==> src/rtl/wd_reg_cycle_if.sv <==
// WD33C93 register-access bus: CPU/decoder request side and WD strobe side.
interface wd_reg_cycle_if;
  logic WDREGREQ;
  logic AS_;
  logic R_W;
  logic ADDR1;
  logic SCSI_CS_;
  logic IOR_;
  logic IOW_;
  logic WD_A0;
  logic RDLATCH;
  logic DTACK_;
  logic BUSY;

  // Decoder/CPU side: drives the request, observes the WD strobes and DTACK_.
  modport master (
    output WDREGREQ,
    output AS_,
    output R_W,
    output ADDR1,
    input  SCSI_CS_,
    input  IOR_,
    input  IOW_,
    input  WD_A0,
    input  RDLATCH,
    input  DTACK_,
    input  BUSY
  );

  // Sequencer side.
  modport slave (
    input  WDREGREQ,
    input  AS_,
    input  R_W,
    input  ADDR1,
    output SCSI_CS_,
    output IOR_,
    output IOW_,
    output WD_A0,
    output RDLATCH,
    output DTACK_,
    output BUSY
  );
endinterface

==> src/rtl/wd_reg_cycle.sv <==
// WD33C93 register-access sequencer: turns a decoded CPU cycle into a timed
// chip-select / read / write strobe sequence and returns DTACK_ to the CPU.
module wd_reg_cycle #(
  parameter int unsigned SETUP_CYC  = 1,
  parameter int unsigned STROBE_CYC = 3,
  parameter int unsigned HOLD_CYC   = 1
) (
  input logic           SCLK,
  input logic           RST_,
  wd_reg_cycle_if.slave bus
);

  typedef enum logic [2:0] {StIdle, StSetup, StStrobe, StHold, StAck} state_e;

  // Counter reload values: a phase of N cycles counts N-1 down to 0.
  localparam logic [3:0] SetupLd  = 4'(SETUP_CYC - 1);
  localparam logic [3:0] StrobeLd = 4'(STROBE_CYC - 1);
  localparam logic [3:0] HoldLd   = 4'(HOLD_CYC - 1);

  logic       req_meta_q, req_s_q;
  logic       as_meta_q, as_s_q;

  state_e     state_q, state_d;
  logic [3:0] cnt_q, cnt_d;
  logic       rw_q, rw_d;
  logic       abort_q, abort_d;
  logic       a0_q, a0_d;

  logic       cs_n_q, cs_n_d;
  logic       ior_n_q, ior_n_d;
  logic       iow_n_q, iow_n_d;
  logic       rdlatch_q, rdlatch_d;
  logic       dtack_n_q, dtack_n_d;
  logic       busy_q, busy_d;

  // Two-flop synchronisers for the asynchronous request and address strobe.
  always_ff @(posedge SCLK or negedge RST_) begin
    if (!RST_) begin
      req_meta_q <= 1'b0;
      req_s_q    <= 1'b0;
      as_meta_q  <= 1'b1;
      as_s_q     <= 1'b1;
    end else begin
      req_meta_q <= bus.WDREGREQ;
      req_s_q    <= req_meta_q;
      as_meta_q  <= bus.AS_;
      as_s_q     <= as_meta_q;
    end
  end

  // State, counter, latched cycle attributes and registered outputs.
  always_ff @(posedge SCLK or negedge RST_) begin
    if (!RST_) begin
      state_q   <= StIdle;
      cnt_q     <= 4'd0;
      rw_q      <= 1'b0;
      abort_q   <= 1'b0;
      a0_q      <= 1'b0;
      cs_n_q    <= 1'b1;
      ior_n_q   <= 1'b1;
      iow_n_q   <= 1'b1;
      rdlatch_q <= 1'b0;
      dtack_n_q <= 1'b1;
      busy_q    <= 1'b0;
    end else begin
      state_q   <= state_d;
      cnt_q     <= cnt_d;
      rw_q      <= rw_d;
      abort_q   <= abort_d;
      a0_q      <= a0_d;
      cs_n_q    <= cs_n_d;
      ior_n_q   <= ior_n_d;
      iow_n_q   <= iow_n_d;
      rdlatch_q <= rdlatch_d;
      dtack_n_q <= dtack_n_d;
      busy_q    <= busy_d;
    end
  end

  // Next-state logic: phase sequencing, counter reloads and abort tracking.
  always_comb begin
    state_d = state_q;
    cnt_d   = (cnt_q != 4'd0) ? cnt_q - 4'd1 : cnt_q;
    rw_d    = rw_q;
    abort_d = abort_q;
    a0_d    = a0_q;
    unique case (state_q)
      StIdle: begin
        cnt_d = cnt_q;
        if (req_s_q && !as_s_q) begin
          state_d = StSetup;
          cnt_d   = SetupLd;
          rw_d    = bus.R_W;
          a0_d    = bus.ADDR1;
          abort_d = 1'b0;
        end
      end
      StSetup: begin
        // Abort before the strobe starts: drop the access with no WD strobe.
        if (as_s_q) begin
          state_d = StIdle;
        end else if (cnt_q == 4'd0) begin
          state_d = StStrobe;
          cnt_d   = StrobeLd;
        end
      end
      StStrobe: begin
        // Strobe is never truncated; only remember the abort.
        if (as_s_q) abort_d = 1'b1;
        if (cnt_q == 4'd0) begin
          state_d = StHold;
          cnt_d   = HoldLd;
        end
      end
      StHold: begin
        if (as_s_q) abort_d = 1'b1;
        if (cnt_q == 4'd0) begin
          state_d = (abort_q || as_s_q) ? StIdle : StAck;
        end
      end
      StAck: begin
        if (as_s_q) state_d = StIdle;
      end
      default: state_d = StIdle;
    endcase
  end

  // Output logic, decoded from the next state so outputs move with the state.
  always_comb begin
    cs_n_d    = !(state_d inside {StSetup, StStrobe, StHold});
    ior_n_d   = !((state_d == StStrobe) && rw_d);
    iow_n_d   = !((state_d == StStrobe) && !rw_d);
    rdlatch_d = (state_d == StStrobe) && rw_d && (cnt_d == 4'd0);
    dtack_n_d = (state_d != StAck);
    busy_d    = (state_d != StIdle);
  end

  assign bus.SCSI_CS_ = cs_n_q;
  assign bus.IOR_     = ior_n_q;
  assign bus.IOW_     = iow_n_q;
  assign bus.WD_A0    = a0_q;
  assign bus.RDLATCH  = rdlatch_q;
  assign bus.DTACK_   = dtack_n_q;
  assign bus.BUSY     = busy_q;

endmodule

==> src/flat_wrapper.sv <==
// flat-port wrapper written by rule: the top's interface ports become plain ports
module wd_reg_cycle_flat 
#(
  parameter int unsigned SETUP_CYC  = 1,
  parameter int unsigned STROBE_CYC = 3,
  parameter int unsigned HOLD_CYC   = 1
)
  (SCLK, RST_, bus_WDREGREQ, bus_AS_, bus_R_W, bus_ADDR1, bus_SCSI_CS_, bus_IOR_, bus_IOW_, bus_WD_A0, bus_RDLATCH, bus_DTACK_, bus_BUSY);
  wd_reg_cycle_if bus_i ();
  input logic SCLK;
  input logic RST_;
  input wire logic [$bits(bus_i.WDREGREQ)-1:0] bus_WDREGREQ;
  input wire logic [$bits(bus_i.AS_)-1:0] bus_AS_;
  input wire logic [$bits(bus_i.R_W)-1:0] bus_R_W;
  input wire logic [$bits(bus_i.ADDR1)-1:0] bus_ADDR1;
  output wire logic [$bits(bus_i.SCSI_CS_)-1:0] bus_SCSI_CS_;
  output wire logic [$bits(bus_i.IOR_)-1:0] bus_IOR_;
  output wire logic [$bits(bus_i.IOW_)-1:0] bus_IOW_;
  output wire logic [$bits(bus_i.WD_A0)-1:0] bus_WD_A0;
  output wire logic [$bits(bus_i.RDLATCH)-1:0] bus_RDLATCH;
  output wire logic [$bits(bus_i.DTACK_)-1:0] bus_DTACK_;
  output wire logic [$bits(bus_i.BUSY)-1:0] bus_BUSY;
  assign bus_i.WDREGREQ = bus_WDREGREQ;
  assign bus_i.AS_ = bus_AS_;
  assign bus_i.R_W = bus_R_W;
  assign bus_i.ADDR1 = bus_ADDR1;
  assign bus_SCSI_CS_ = bus_i.SCSI_CS_;
  assign bus_IOR_ = bus_i.IOR_;
  assign bus_IOW_ = bus_i.IOW_;
  assign bus_WD_A0 = bus_i.WD_A0;
  assign bus_RDLATCH = bus_i.RDLATCH;
  assign bus_DTACK_ = bus_i.DTACK_;
  assign bus_BUSY = bus_i.BUSY;
  wd_reg_cycle #(.SETUP_CYC(SETUP_CYC), .STROBE_CYC(STROBE_CYC), .HOLD_CYC(HOLD_CYC)) u_core (.SCLK(SCLK), .RST_(RST_), .bus(bus_i));
endmodule
==> config.mk <==
export PLATFORM = asap7
export DESIGN_NAME = wd_reg_cycle_flat
export DESIGN_NICKNAME = d
export VERILOG_FILES = /design/src/rtl/wd_reg_cycle_if.sv /design/src/rtl/wd_reg_cycle.sv /design/src/flat_wrapper.sv
export SDC_FILE = /design/constraint.sdc
export NUM_CORES = 1
export LEC_CHECK = 0
export BUFFER_PORTS_ARGS = -buffer_cell BUFx2_ASAP7_75t_R
export CORE_MARGIN = 1
export CORE_UTILIZATION = 45
export CORNER = BC
export CTS_BUF_LIST = BUFx4_ASAP7_75t_R BUFx8_ASAP7_75t_R
export CTS_CLUSTER_DIAMETER = 10
export DETAILED_ROUTE_END_ITERATION = 16
export HOLD_SLACK_MARGIN = 2.0
export PLACE_DENSITY = 0.66
export SLEW_MARGIN = 10
export SYNTH_ARGS = -nofsm -noshare
export SYNTH_HDL_FRONTEND = slang
export SYNTH_SLANG_ARGS = --single-unit
==> constraint.sdc <==
# times in ps, capacitances in fF
create_clock -name SCLK -period 360 [get_ports SCLK]
set_input_delay 54 -clock SCLK [delete_from_list [all_inputs] [get_ports SCLK]]
set_output_delay 54 -clock SCLK [all_outputs]
set_load 10 [all_outputs]
Word-level counts from Yosys, hierarchy flattened:

Index checks and enable logic that the tools add are counted.

* add/sub/neg operators: 1
* eq/ne operators: 10
* muxes and demuxes: 19
* reduce and logical (&&, ||, !) cells: 20

Operators with widths (number)
* $mux W3: 7
* $mux W4: 5
* $pmux W3 S5: 1
* $eq A3 B2 Y1 const B: 4
* $pmux W4 S3: 1
* $logic_not A4 Y1: 2
* $eq A3 B1 Y1 const B: 2
* $reduce_bool A3 Y1: 2
* $logic_not A1 Y1: 5
* $logic_and A1 B1 Y1: 4
* $mux W1: 4
* $ne A2 B1 Y1 const B: 2
* $reduce_bool A4 Y1: 1
* $sub A4 B1 Y4 const B: 1
* $eq A3 B3 Y1 const B: 1
* $logic_not A3 Y1: 1
* $ne A3 B3 Y1 const B: 1
* $reduce_and A3 Y1: 1
* $pmux W1 S2: 1
* $reduce_and A2 Y1: 1
* $reduce_bool A2 Y1: 1
* $reduce_or A2 Y1: 1
* $logic_or A1 B1 Y1: 1

* register bits after elaboration: 20
* input bits: 6
* output and inout bits: 7
* word-level logic and storage cells: 65

Depth between registers and ports, before layout:

Gate-level depths: netlist (run 1).

* depth in word-level cells: 7
* gate-level depth with buffers: 6
* mapped depth without buffers: 5

Worst setup path after synthesis (run 1):

OpenSTA, ideal clock, no wires.

* path type: register to register
* from: register u_core.state_q[1]
* to: register u_core.rdlatch_q (netlist: u_core.bus.RDLATCH)
* setup time: 14.9 ps
* data arrival time: 169.4 ps
* data required time: 345.1 ps
* path slack: 175.6 ps
* stages on the path, launching flop included: 6
* buffers on the path: 1
* period minus slack after synthesis: 184.4 ps
* cells stage by stage: DFFASRHQNx1 -> BUFx6f -> AND4x1 -> AO221x1 -> OA211x2 -> AND5x2

* longest elaborated chain between the ends: 6
* elaborated cells on any way between the ends: 18
* those cells by class: eq/ne: 5; mux: 9; reduce/logical: 4

Ends and longest elaborated chain
* start, declared: line wd_reg_cycle.sv:23 `state_e state_q, state_d;`
* start signal, assigned: line wd_reg_cycle.sv:54 `state_q <= StIdle;`
* start signal, assigned: line wd_reg_cycle.sv:66 `state_q <= state_d;`
* $mux W3: line wd_reg_cycle.sv:102 `end else if (cnt_q == 4'd0) begin`
* $mux W3: line wd_reg_cycle.sv:100 `if (as_s_q) begin`
* $pmux W3 S5: line wd_reg_cycle.sv:87 `unique case (state_q)`
* $eq A3 B2 Y1: line wd_reg_cycle.sv:133 `rdlatch_d = (state_d == StStrobe) && rw_d && (cnt_d == 4'd0);`
* $logic_and A1 B1 Y1: line wd_reg_cycle.sv:133
* $logic_and A1 B1 Y1 (*): line wd_reg_cycle.sv:133
* via u_core.rdlatch_d: line wd_reg_cycle.sv:32 `logic rdlatch_q, rdlatch_d;`
* end signal, assigned: line wd_reg_cycle.sv:74 `rdlatch_q <= rdlatch_d;`
* end, declared: line wd_reg_cycle.sv:32

Mark *: on every way through the listed nets, which the timed path passes. The rest lies on a longest branch.
A chain may end at the register's enable or synchronous reset.

Worst setup path in the final report (run 1):

Same ends and word-level chain as after synthesis.

==> results by group, run 1 <==
Detailed routing
  • Residual DRC: 0
  • DR vias/cell: 5.378
  • Initial DRC Count: 10
  • Antenna Nets Post-Route: 0
  • Pre-antenna DRT Iters: 2
  • DRT Wirelength: 215 um
  • Total vias in the final route: 925
  • Routed len/inst: 1.250 um

Setup path
  • RR Startpoint: u_core.state_q[1]
  • Required time of the worst setup path: 387 ps
  • Crit path arrival time: 228 ps
  • Largest stage delay on the critical path: 76 ps
  • Crit path kind: register to register
  • Worst-path cell chain: AND4x1, AO221x1, OA211x2, AND5x2
  • Critical-path cell with the highest stage delay: DFFASRHQNx1_ASAP7_75t_R
  • Slack of the worst reg-to-reg path: 158 ps
  • Worst Setup End Kind: register
  • Crit Path Max Fanout: 11
  • Depth of the most critical reg-to-reg path: 4
  • CP startpoint kind: register
  • Worst R2R End: u_core.bus.RDLATCH

Job
  • Number of max-capacitance violations reported: 0

Cells and area
  • Fraction of final layout cells with drive strength greater than 1: 26.92%
  • Area added between synthesis and finish: 18.32%
  • Final Util: 54.27%
  • Number of nets in the layout: 137
  • Count of inserted antenna diode cells: 0
  • Number of non-filler instances in the completed layout: 172

Global routing
  • Global-route total usage across every layer: 5.196%
  • Largest net degree at the start of global routing: 21
  • GRT Residual Overflow: 0
  • First-pass GRT wire length: 380 um
  • Number of global-route vias before repair: 881

Clock tree
  • CTS H-Tree Depth: 1
  • Number of hold-repair buffers added at the cts stage: 0
  • Maximum clock insertion buffer count: 2
  • Clock latency of the later-clocked register in the worst-skew pair: 39 ps
  • Total number of clock tree sinks: 20
  • CTS tree: done
  • Clock input transition at the sequential cells of the worst setup and hold paths: 17 ps
  • Setup repair bufs after CTS: 0
  • Post-cts sizing count: 0
  • Clk Tree Root Cell: BUFx4_ASAP7_75t_R
  • Number of clock buffers inserted by TritonCTS: 3

Pwr
  • P_leak: 7.741 nW
  • Worst ir drop on vdd: 9.443 mV
  • Power density of the placed cells: 20,440 nW/um2

STA
  • Clock period minus worst slack: 201.7 ps
  • Final hold slack: 11.73 ps
  • Max_slew headroom: 74.75%
  • Worst Setup Slack, final: 158.3 ps
  • RSZ-0062 raised after global routing: false
  • Final count of negative-setup-slack endpoints: 0
  • Final Hold Vio Count: 0
  • Count of final max-slew check failures: 0
  • Slew at the pin closest to its max-slew limit: 80.81 ps
  • Period Utilization, post-route: 56.04%
  • Maximum clock skew at final layout: 1.695 ps
  • Maximum operating frequency: 4.957 GHz
  • Final total negative setup slack: 0 ps

Place
  • Worst-case setup slack after placement: 162.4 ps
  • Cells after DPL: 168
  • Final weighted congestion in routability-driven placement: 0.4930
  • DPL Wire Length: 162.9 um
  • I/O Buffers: 12

Floorplan
  • Initial Util: 45.87%
  • Top-level I/O count: 13
  • Count of standard-cell rows: 21
  • Die Wd: 7.751 um
  • Total Die Area: 60.08 um2
  • Die height: 7.751 um
  • Placeable Area: 32.46 um2

Min path
  • Worst min-delay path class: input pin to register
  • Start point of the worst min-delay path: bus_AS_
  • Hold Path Stages: 1
  • Worst min-delay path endpoint: u_core.as_meta_q

Synth
  • Post-Synthesis Cells: 100
  • Portion of the post-synthesis area used by sequential elements: 50.93%
  • Number of library cell types mapped by synthesis: 28
  • Synthesized area per cell: 0.1489 um2
  • Total number of yosys warnings: 1
  • Flip-flop and latch count after synthesis: 20
  • Netlist Area Pre-Place: 14.89 um2

Outcome
  • Outcome: complete, no violations
## critical path, delay by kind of cell, from the launching register on
family / cells / cell delay [ps]
AO/OA/AOI/OAI: 2 / 47
flip-flops: 1 / 76
AND/OR/NAND/NOR: 2 / 65
## routing by layer
layer	share of wire [%]	GRT usage [%]	routed length [um]	up-vias
M7	0	0	0	-
M6	0	0	0	0
M5	4.7	2.933	10	0
M4	9.8	1.907	21	10
M3	49	10.47	105	50
M2	36	10.36	77	500
M1	-	-	-	365
## cells in the mapped netlist
library cell	number	area share [%]
NAND3x2_ASAP7_75t_R	1	2.0
OA211x2_ASAP7_75t_R	3	2.4
INVx1_ASAP7_75t_R	22	6.5
AND3x2_ASAP7_75t_R	1	0.69
DFFASRHQNx1_ASAP7_75t_R	20	51
AND5x1_ASAP7_75t_R	1	0.78
NOR2x1_ASAP7_75t_R	2	1.2
AND4x1_ASAP7_75t_R	4	2.7
OR3x1_ASAP7_75t_R	2	1.2
NAND2x1_ASAP7_75t_R	7	4.1
OR2x2_ASAP7_75t_R	1	0.59
OR5x1_ASAP7_75t_R	1	0.78
AND5x2_ASAP7_75t_R	1	2.0
AND2x2_ASAP7_75t_R	2	1.2
AO211x2_ASAP7_75t_R	1	1.6
OA31x2_ASAP7_75t_R	1	1.5
BUFx3_ASAP7_75t_R	2	1.2
BUFx6f_ASAP7_75t_R	2	2.0
OA21x2_ASAP7_75t_R	6	4.1
AOI21x1_ASAP7_75t_R	1	0.78
AND3x1_ASAP7_75t_R	5	2.9
BUFx4f_ASAP7_75t_R	1	0.78
AO21x1_ASAP7_75t_R	8	4.7
INVx2_ASAP7_75t_R	1	0.39
TIEHIx1_ASAP7_75t_R	1	0.29
OR3x4_ASAP7_75t_R	1	0.88
NOR3x1_ASAP7_75t_R	1	1.1
AO221x1_ASAP7_75t_R	1	0.98
## metrics by stage
stage / cell area (um2) / power (mW)
3_5_place_dp: 17.23 / 0.3132
4_1_cts: 17.61 / 0.3616
3_3_place_gp: 17.23 / 0.3115
5_1_grt: 17.61 / 0.3723
6_report: 17.61 / 0.3601
2_1_floorplan: 15.72 / 0.2984
## registers in the layout, indices dropped and copies added (netlist names)
name	cells
u_core.cnt_q	4
u_core.state_q	3
u_core.abort_q	1
u_core.as_meta_q	1
u_core.as_s_q	1
u_core.bus.BUSY	1
u_core.bus.DTACK_	1
u_core.bus.IOR_	1
u_core.bus.IOW_	1
u_core.bus.RDLATCH	1
u_core.bus.SCSI_CS_	1
u_core.bus.WD_A0	1
u_core.req_meta_q	1
u_core.req_s_q	1
u_core.rw_q	1
## worst max path at each step
stage,from,endpoint,slack [ps]
floorplan,u_core.state_q[1],u_core.bus.RDLATCH,176
global placement,u_core.state_q[1],u_core.bus.RDLATCH,163
detailed placement,u_core.state_q[1],u_core.bus.RDLATCH,162
CTS,u_core.state_q[1],u_core.bus.RDLATCH,159
global route,u_core.state_q[1],u_core.bus.RDLATCH,155
finish,u_core.state_q[1],u_core.bus.RDLATCH,158
## layout by cell type (no fill, tap or decap), drive strengths merged
master,count
AOI21,1
NAND2,7
AND3,6
NAND3,1
OR2,1
OR3,3
AO221,1
OA211,3
OA31,1
NOR3,1
NOR2,2
BUF,15
AO211,1
OA21,6
AND4,4
DFFASRHQN,20
AND2,2
AO21,8
OR5,1
TIEHI,20
INV,24
AND5,2
## where the power goes
group          internal, mW  switching [mW]
logic                0.0747           0.105
clock network        0.0215          0.0274
registers             0.104          0.0271
total                 0.201           0.160
## cell families after synthesis
logic type | after synthesis | share of synthesized area (%)
other cells | 1 | 0.2938
compound gates | 21 | 15.96
buf+inv | 28 | 10.77
flops | 20 | 50.93
simple gates | 30 | 22.04
## layout make-up
class                      count  area, um2
fill                         180      14.84
sequential                    20      7.582
multi-input combinational     51      5.657
tap                           42      1.225
inverter                      23      1.021
timing repair buffer          12     0.8748
tie                           20     0.8748
clock buffer                   3     0.3062
clock inverter                 1    0.07290
(Power assumes the default switching activity.)
==> run 2: changes to the inputs <==
PLACE_DENSITY = 0.68   (was 0.66)
clock period = 170 ps   (was 360 ps; I/O delays follow)
==> results by group, run 2 (synthesis gave the netlist of run 1 again) <==
STA
  • Period Utilization, post-route: 101.0% (+45 points)
  • RSZ-0062 raised after global routing: true
  • Clock period minus worst slack: 171.7 ps (-30.08 ps)
  • Count of final max-slew check failures: 0 (unchanged)
  • Maximum operating frequency: 5.825 GHz (+18%)
  • Worst Setup Slack, final: -1.670 ps (-159.9 ps)
  • Final hold slack: 5.643 ps (-6.083 ps)
  • Slew at the pin closest to its max-slew limit: 68.99 ps (-11.82 ps)
  • Final total negative setup slack: -1.670 ps (-1.670 ps)
  • Maximum clock skew at final layout: 1.766 ps (+0.07048 ps)
  • Max_slew headroom: 78.44% (+3.7 points)
  • Final count of negative-setup-slack endpoints: 1 (+1)
  • Final Hold Vio Count: 0 (unchanged)

Setup path
  • Largest stage delay on the critical path: 59 ps (-17 ps)
  • Crit path kind: register to register
  • Slack of the worst reg-to-reg path: -2 ps (-160 ps)
  • Depth of the most critical reg-to-reg path: 5 (+1)
  • Buf+Inv Stages, Crit Path: 1 (+1)
  • CP startpoint kind: register
  • RR Startpoint: u_core.state_q[1]
  • Crit Path Max Fanout: 6 (-5)
  • Worst-path cell chain: BUFx6f, NAND2x1, OA31x2, OA211x2, AND5x2
  • Cell family with most CP delay: flip-flops
  • Worst R2R End: u_core.bus.RDLATCH
  • Launching element of the worst setup path: u_core.state_q[1]
  • Number of cells on the critical path: 5 (+1)
  • Critical-path cell with the highest stage delay: DFFASRHQNx1_ASAP7_75t_R
  • Crit path arrival time: 198 ps (-30 ps)
  • Required time of the worst setup path: 197 ps (-190 ps)
  • Worst Setup End Kind: register

Detailed routing
  • Pre-antenna DRT Iters: 2 (unchanged)
  • Residual DRC: 0 (unchanged)
  • Total vias in the final route: 1,078 (+17%)
  • Routed len/inst: 1.210 um (-3.2%)
  • Initial DRC Count: 30 (+20)
  • Antenna Nets Post-Route: 0 (unchanged)
  • DR vias/cell: 5.259 (-2.2%)
  • DRT Wirelength: 248 um (+15%)

Cells and area
  • Number of nets in the layout: 170 (+24%)
  • Count of inserted antenna diode cells: 0 (unchanged)
  • Non-Filler Cell Area, Final: 20.66 um2 (+17%)
  • Largest registers ranked by flip-flop count: u_core.cnt_q: 4 flops, u_core.state_q: 3 flops
  • Fraction of final layout cells with drive strength greater than 1: 42.94% (+16 points)
  • Most used cells in the layout excluding fill and tap cells: BUFx3_ASAP7_75t_R (25), INVx1_ASAP7_75t_R (21), DFFASRHQNx1_ASAP7_75t_R (20), TIEHIx1_ASAP7_75t_R (20), BUFx2_ASAP7_75t_R (18)
  • Register containing the most flip-flops in the final layout: u_core.cnt_q
  • Leading cell type in the layout, fill and taps excluded: BUFx3_ASAP7_75t_R
  • Max FFs per register: 4 (unchanged)
  • Area added between synthesis and finish: 38.79%

Pwr
  • Overall power consumption: 906.3 uW (+150%)
  • Proportion of total power due to net switching: 39.68% (-4.6 points)
  • Logic gate share of total power: 58.7% (+8.8 points)
  • Net switching power figure: 359.6 uW (+130%)
  • P_leak: 11.00 nW (+42%)
  • Worst ir drop on vdd: 21.58 mV (+130%)
  • Part of the power in the clock network: 13.4% (-0.2 points)
  • Internal portion of total power: 546.7 uW (+170%)
  • Power density of the placed cells: 43,870 nW/um2 (+110%)
  • Power share of the sequential group: 27.9% (-8.6 points)

Floorplan
  • Die Wd: 7.751 um (unchanged)
  • Initial Util: 45.87% (unchanged)
  • Top-level I/O count: 13 (unchanged)
  • Die height: 7.751 um (unchanged)
  • Count of standard-cell rows: 21 (unchanged)
  • Total Die Area: 60.08 um2 (unchanged)
  • Placeable Area: 32.46 um2 (unchanged)

Global routing
  • Global-route total usage across every layer: 5.777% (+0.58 points)
  • First-pass GRT wire length: 437 um (+15%)
  • Number of global-route vias before repair: 1,044 (+19%)
  • Largest net degree at the start of global routing: 21 (unchanged)
  • GRT Residual Overflow: 0 (unchanged)

Outcome
  • Violated checks: negative setup slack
  • Outcome: complete, but fails checks

Job
  • Number of max-capacitance violations reported: 0 (unchanged)

Place
  • Post-placement cell area: 19.36 um2 (+12%)
  • I/O Buffers: 12 (unchanged)
  • DPL Wire Length: 196.3 um (+21%)
  • Final weighted congestion in routability-driven placement: 0.4696 (-4.7%)

Clock tree
  • Maximum clock insertion buffer count: 2 (unchanged)
  • Total number of clock tree sinks: 20 (unchanged)
  • CTS tree: done
  • Clock latency of the later-clocked register in the worst-skew pair: 38 ps (about the same)
  • Number of clock buffers inserted by TritonCTS: 3 (unchanged)
  • CTS H-Tree Depth: 1 (unchanged)
  • Clock input transition at the sequential cells of the worst setup and hold paths: 16 ps (about the same)
  • Clk Tree Root Cell: BUFx4_ASAP7_75t_R

Min path
  • Worst min-delay path class: input pin to async pin
-- run 2: changes by cell type in the layout (fill, tap and decap cells not counted) --
cell                delta
AND4x1_ASAP7_75t_R     -1
BUFx6f_ASAP7_75t_R     +2
INVx1_ASAP7_75t_R      -1
BUFx8_ASAP7_75t_R      +1
AND4x2_ASAP7_75t_R     +1
BUFx2_ASAP7_75t_R      +6
INVx2_ASAP7_75t_R      +1
BUFx3_ASAP7_75t_R     +25
INVx3_ASAP7_75t_R      -1
-- run 2: power by group through the flow --
stage,combinational [mW],sequential (mW),clock (mW)
4_1_cts,0.510,0.253,0.123
5_1_grt,0.551,0.256,0.128
6_report,0.532,0.253,0.121
3_3_place_gp,0.491,0.257,0
2_1_floorplan,0.379,0.253,0
3_5_place_dp,0.496,0.258,0
-- run 2: cell type report --
type	instances	area (um2)
fillers	192	11.80
flip-flops and latches	20	7.582
multi-input cells	51	5.672
repair buffers	45	3.791
well taps	42	1.225
inverters	23	1.035
tie cells	20	0.8748
clock buffers	4	0.4811
-- run 2: metrics by stage --
| step | utilization [%] | std cells | setup WS [ps] |
|---|---|---|---|
| floorplan | - | 119 | -11.20 |
| global placement | 59.66 | 191 | 0.4770 |
| detailed placement | 59.66 | 191 | -1.524 |
| CTS | 62.80 | 202 | -1.733 |
| global route | 63.66 | 205 | -6.834 |
| finish | 63.66 | 205 | -1.670 |
-- run 2: worst max-delay path by stage --
stage                                    end  slack (ps)
after global placement    u_core.bus.RDLATCH         0.5
final                     u_core.bus.RDLATCH          -2
after CTS                 u_core.bus.RDLATCH          -2
after global routing      u_core.bus.RDLATCH          -7
after detailed placement  u_core.bus.RDLATCH          -2
after floorplan           u_core.bus.RDLATCH         -11
-- run 2: routing by layer --
| layer | up-vias | routed length, um | GRT usage [%] |
|---|---|---|---|
| M7 | - | 0 | 0 |
| M6 | 0 | 0 | 0 |
| M5 | 0 | 6 | 1.979 |
| M4 | 8 | 20 | 1.766 |
| M3 | 51 | 138 | 13.34 |
| M2 | 588 | 82 | 10.92 |
| M1 | 431 | - | - |
-- run 2: timing repair --
| item | in CTS | in global routing |
|---|---|---|
| hold buffers | 6 | 0 |
| setup buffers | 1 | 3 |
| pin swaps | 3 | 7 |
| endpoints found under the hold margin | 17 | 0 |
| setup endpoints to repair | 2 | 3 |
| gates resized for setup | 1 | 1 |
==> run 3: changes to the inputs <==
clock period = 138 ps   (was 170 ps; I/O delays follow)
==> results by group, run 3 (synthesis gave the netlist of run 1 again) <==
Setup path
  • Crit Path Max Fanout: 7 (+1)
  • Crit path kind: register to register
  • Worst-path cell chain: BUFx3, BUFx6f, NAND2x1, OA31x2, OA211x2, AND5x2
  • Critical-path cell with the highest stage delay: DFFASRHQNx1_ASAP7_75t_R
  • Worst Setup End Kind: register
  • Largest stage delay on the critical path: 41 ps (-18 ps)
  • CP startpoint kind: register
  • Crit path arrival time: 196 ps (-3 ps)
  • Required time of the worst setup path: 164 ps (-33 ps)

STA
  • Maximum operating frequency: 5.887 GHz (+1.1%)
  • Final Hold Vio Count: 0 (unchanged)
  • Clock period minus worst slack: 169.9 ps (-1.793 ps)
  • Final hold slack: 1.068 ps (-4.575 ps)
  • Period Utilization, post-route: 123.1% (+22 points)
  • Final total negative setup slack: -264.3 ps (-262.7 ps)
  • Maximum clock skew at final layout: 2.074 ps (+0.3079 ps)
  • Worst Setup Slack, final: -31.88 ps (-30.21 ps)
  • Slew at the pin closest to its max-slew limit: 70.28 ps (+1.294 ps)
  • Max_slew headroom: 78.04% (-0.40 points)
  • Final count of negative-setup-slack endpoints: 14 (+13)
  • Count of final max-slew check failures: 0 (unchanged)
  • RSZ-0062 raised after global routing: true

Detailed routing
  • Total vias in the final route: 1,132 (+5.0%)
  • Antenna Nets Post-Route: 0 (unchanged)
  • Length of routed M3 wiring: 147 um (+6.5%)
  • Initial DRC Count: 28 (-6.7%)
  • M4 layer wire length in the routed design: 20 um (unchanged)
  • DR vias/cell: 5.290 (+0.59%)
  • DRT Wirelength: 273 um (+10%)
  • Pre-antenna DRT Iters: 2 (unchanged)
  • Routed len/inst: 1.276 um (+5.5%)
  • Top layer reached by signal wires: M5
  • Residual DRC: 0 (unchanged)
  • M2 wire length: 97 um (+18%)

Cells and area
  • Number of non-filler instances in the completed layout: 214 (+4.4%)
  • Area added between synthesis and finish: 48.78%
  • Most used cells in the layout excluding fill and tap cells: BUFx3_ASAP7_75t_R (29), DFFASRHQNx1_ASAP7_75t_R (20), TIEHIx1_ASAP7_75t_R (20), INVx1_ASAP7_75t_R (19), BUFx2_ASAP7_75t_R (17)
  • Fraction of final layout cells with drive strength greater than 1: 48.26% (+5.3 points)
  • Largest registers ranked by flip-flop count: u_core.cnt_q: 4 flops, u_core.state_q: 3 flops
  • Count of inserted antenna diode cells: 0 (unchanged)
  • Number of nets in the layout: 180 (+5.9%)
  • Leading cell type in the layout, fill and taps excluded: BUFx3_ASAP7_75t_R
  • Register containing the most flip-flops in the final layout: u_core.cnt_q
  • Max FFs per register: 4 (unchanged)

Floorplan
  • Placeable Area: 32.46 um2 (unchanged)
  • Initial Util: 45.87% (unchanged)
  • Count of standard-cell rows: 21 (unchanged)
  • Die height: 7.751 um (unchanged)
  • Total Die Area: 60.08 um2 (unchanged)
  • Top-level I/O count: 13 (unchanged)
  • Die Wd: 7.751 um (unchanged)

Clock tree
  • Clk Tree Root Cell: BUFx4_ASAP7_75t_R
  • Number of clock buffers inserted by TritonCTS: 3 (unchanged)
  • CTS H-Tree Depth: 1 (unchanged)
  • Total number of clock tree sinks: 20 (unchanged)
  • CTS tree: done
  • Clock latency of the later-clocked register in the worst-skew pair: 39 ps (about the same)
  • Maximum clock insertion buffer count: 2 (unchanged)
  • Clock input transition at the sequential cells of the worst setup and hold paths: 16 ps (about the same)

Global routing
  • First-pass GRT wire length: 441 um (+0.92%)
  • Largest net degree at the start of global routing: 21 (unchanged)
  • GRT Residual Overflow: 0 (unchanged)
  • Global-route total usage across every layer: 5.809% (+0.032 points)
  • Number of global-route vias before repair: 1,082 (+3.6%)

Outcome
  • Violated checks: negative setup slack
  • Outcome: complete, but fails checks

Pwr
  • Internal portion of total power: 702.1 uW (+28%)
  • Power density of the placed cells: 52,860 nW/um2 (+20%)
  • Net switching power figure: 468.5 uW (+30%)
  • Logic gate share of total power: 64.7% (+6.0 points)
  • P_leak: 12.84 nW (+17%)
  • Proportion of total power due to net switching: 40.02% (+0.34 points)
  • Part of the power in the clock network: 9.9% (-3.5 points)
  • Overall power consumption: 1.171 mW (+29%)
  • Worst ir drop on vdd: 25.93 mV (+20%)
  • Power share of the sequential group: 25.4% (-2.5 points)

Place
  • Cells after DPL: 197 (+3.1%)
  • I/O Buffers: 12 (unchanged)
  • DPL Wire Length: 195.2 um (-0.56%)
  • Final weighted congestion in routability-driven placement: 0.4772 (+1.6%)

Min path
  • Worst min-delay path class: input pin to async pin

Job
  • Number of max-capacitance violations reported: 0 (unchanged)
## run 3: worst paths after layout
path,startpoint,endpoint,slack (ps),cells after the start
worst max-delay path,u_core.state_q[1],u_core.bus.RDLATCH,-32,6
worst min-delay path,RST_,u_core.bus.RDLATCH,1,2
worst max register to register,u_core.state_q[1],u_core.bus.RDLATCH,-32,6
worst min register to register,u_core.as_meta_q,u_core.as_s_q,31,1
max in group asynchronous,RST_,u_core.bus.DTACK_,100,2
min in group SCLK,bus_WDREGREQ,u_core.req_meta_q,3,3
## run 3: through the flow
stage	area [um2]	util [%]	setup slack, ps
final	22.15	68.24	-31.88
after global routing	22.15	68.24	-34.74
after CTS	21.36	65.81	-28.56
after detailed placement	19.99	61.59	-32.17
after global placement	19.99	61.59	-30.87
after floorplan	15.82	-	-43.10
## run 3: area by class of cell
type	instances	area (um2)
fillers	169	10.31
flip-flops and latches	20	7.582
multi-input cells	51	6.007
repair buffers	55	5.059
well taps	42	1.225
inverters	23	1.094
tie cells	20	0.8748
clock buffers	3	0.3062
## run 3: repair_timing
item / in CTS / in global routing
endpoints found under the hold margin: 23 / 0
setup buffers: 6 / 4
pin swaps: 11 / 15
hold buffers: 6 / 0
endpoints found under the setup margin: 14 / 15
gates resized for setup: 5 / 16
## run 3: routing by layer
layer  vias to the layer above  track usage (%)
M1                         450                -
M5                           0            1.686
M4                          10            1.624
M2                         615            11.78
M6                           0                0
M7                           -                0
M3                          57            13.07
## run 3: worst max-delay path: cells and delay by family (launching register included)
| family | cells | cell delay (ps) |
|---|---|---|
| AO/OA/AOI/OAI | 2 | 40 |
| buffers and inverters | 2 | 37 |
| flip-flops | 1 | 41 |
| AND/OR/NAND/NOR | 2 | 37 |
## run 3: power groups by stage
stage / logic (mW) / clock network, mW / registers (mW)
2_1_floorplan: 0.475 / 0 / 0.312
3_3_place_gp: 0.650 / 0 / 0.301
5_1_grt: 0.785 / 0.123 / 0.300
3_5_place_dp: 0.655 / 0 / 0.301
4_1_cts: 0.704 / 0.119 / 0.296
6_report: 0.757 / 0.116 / 0.297
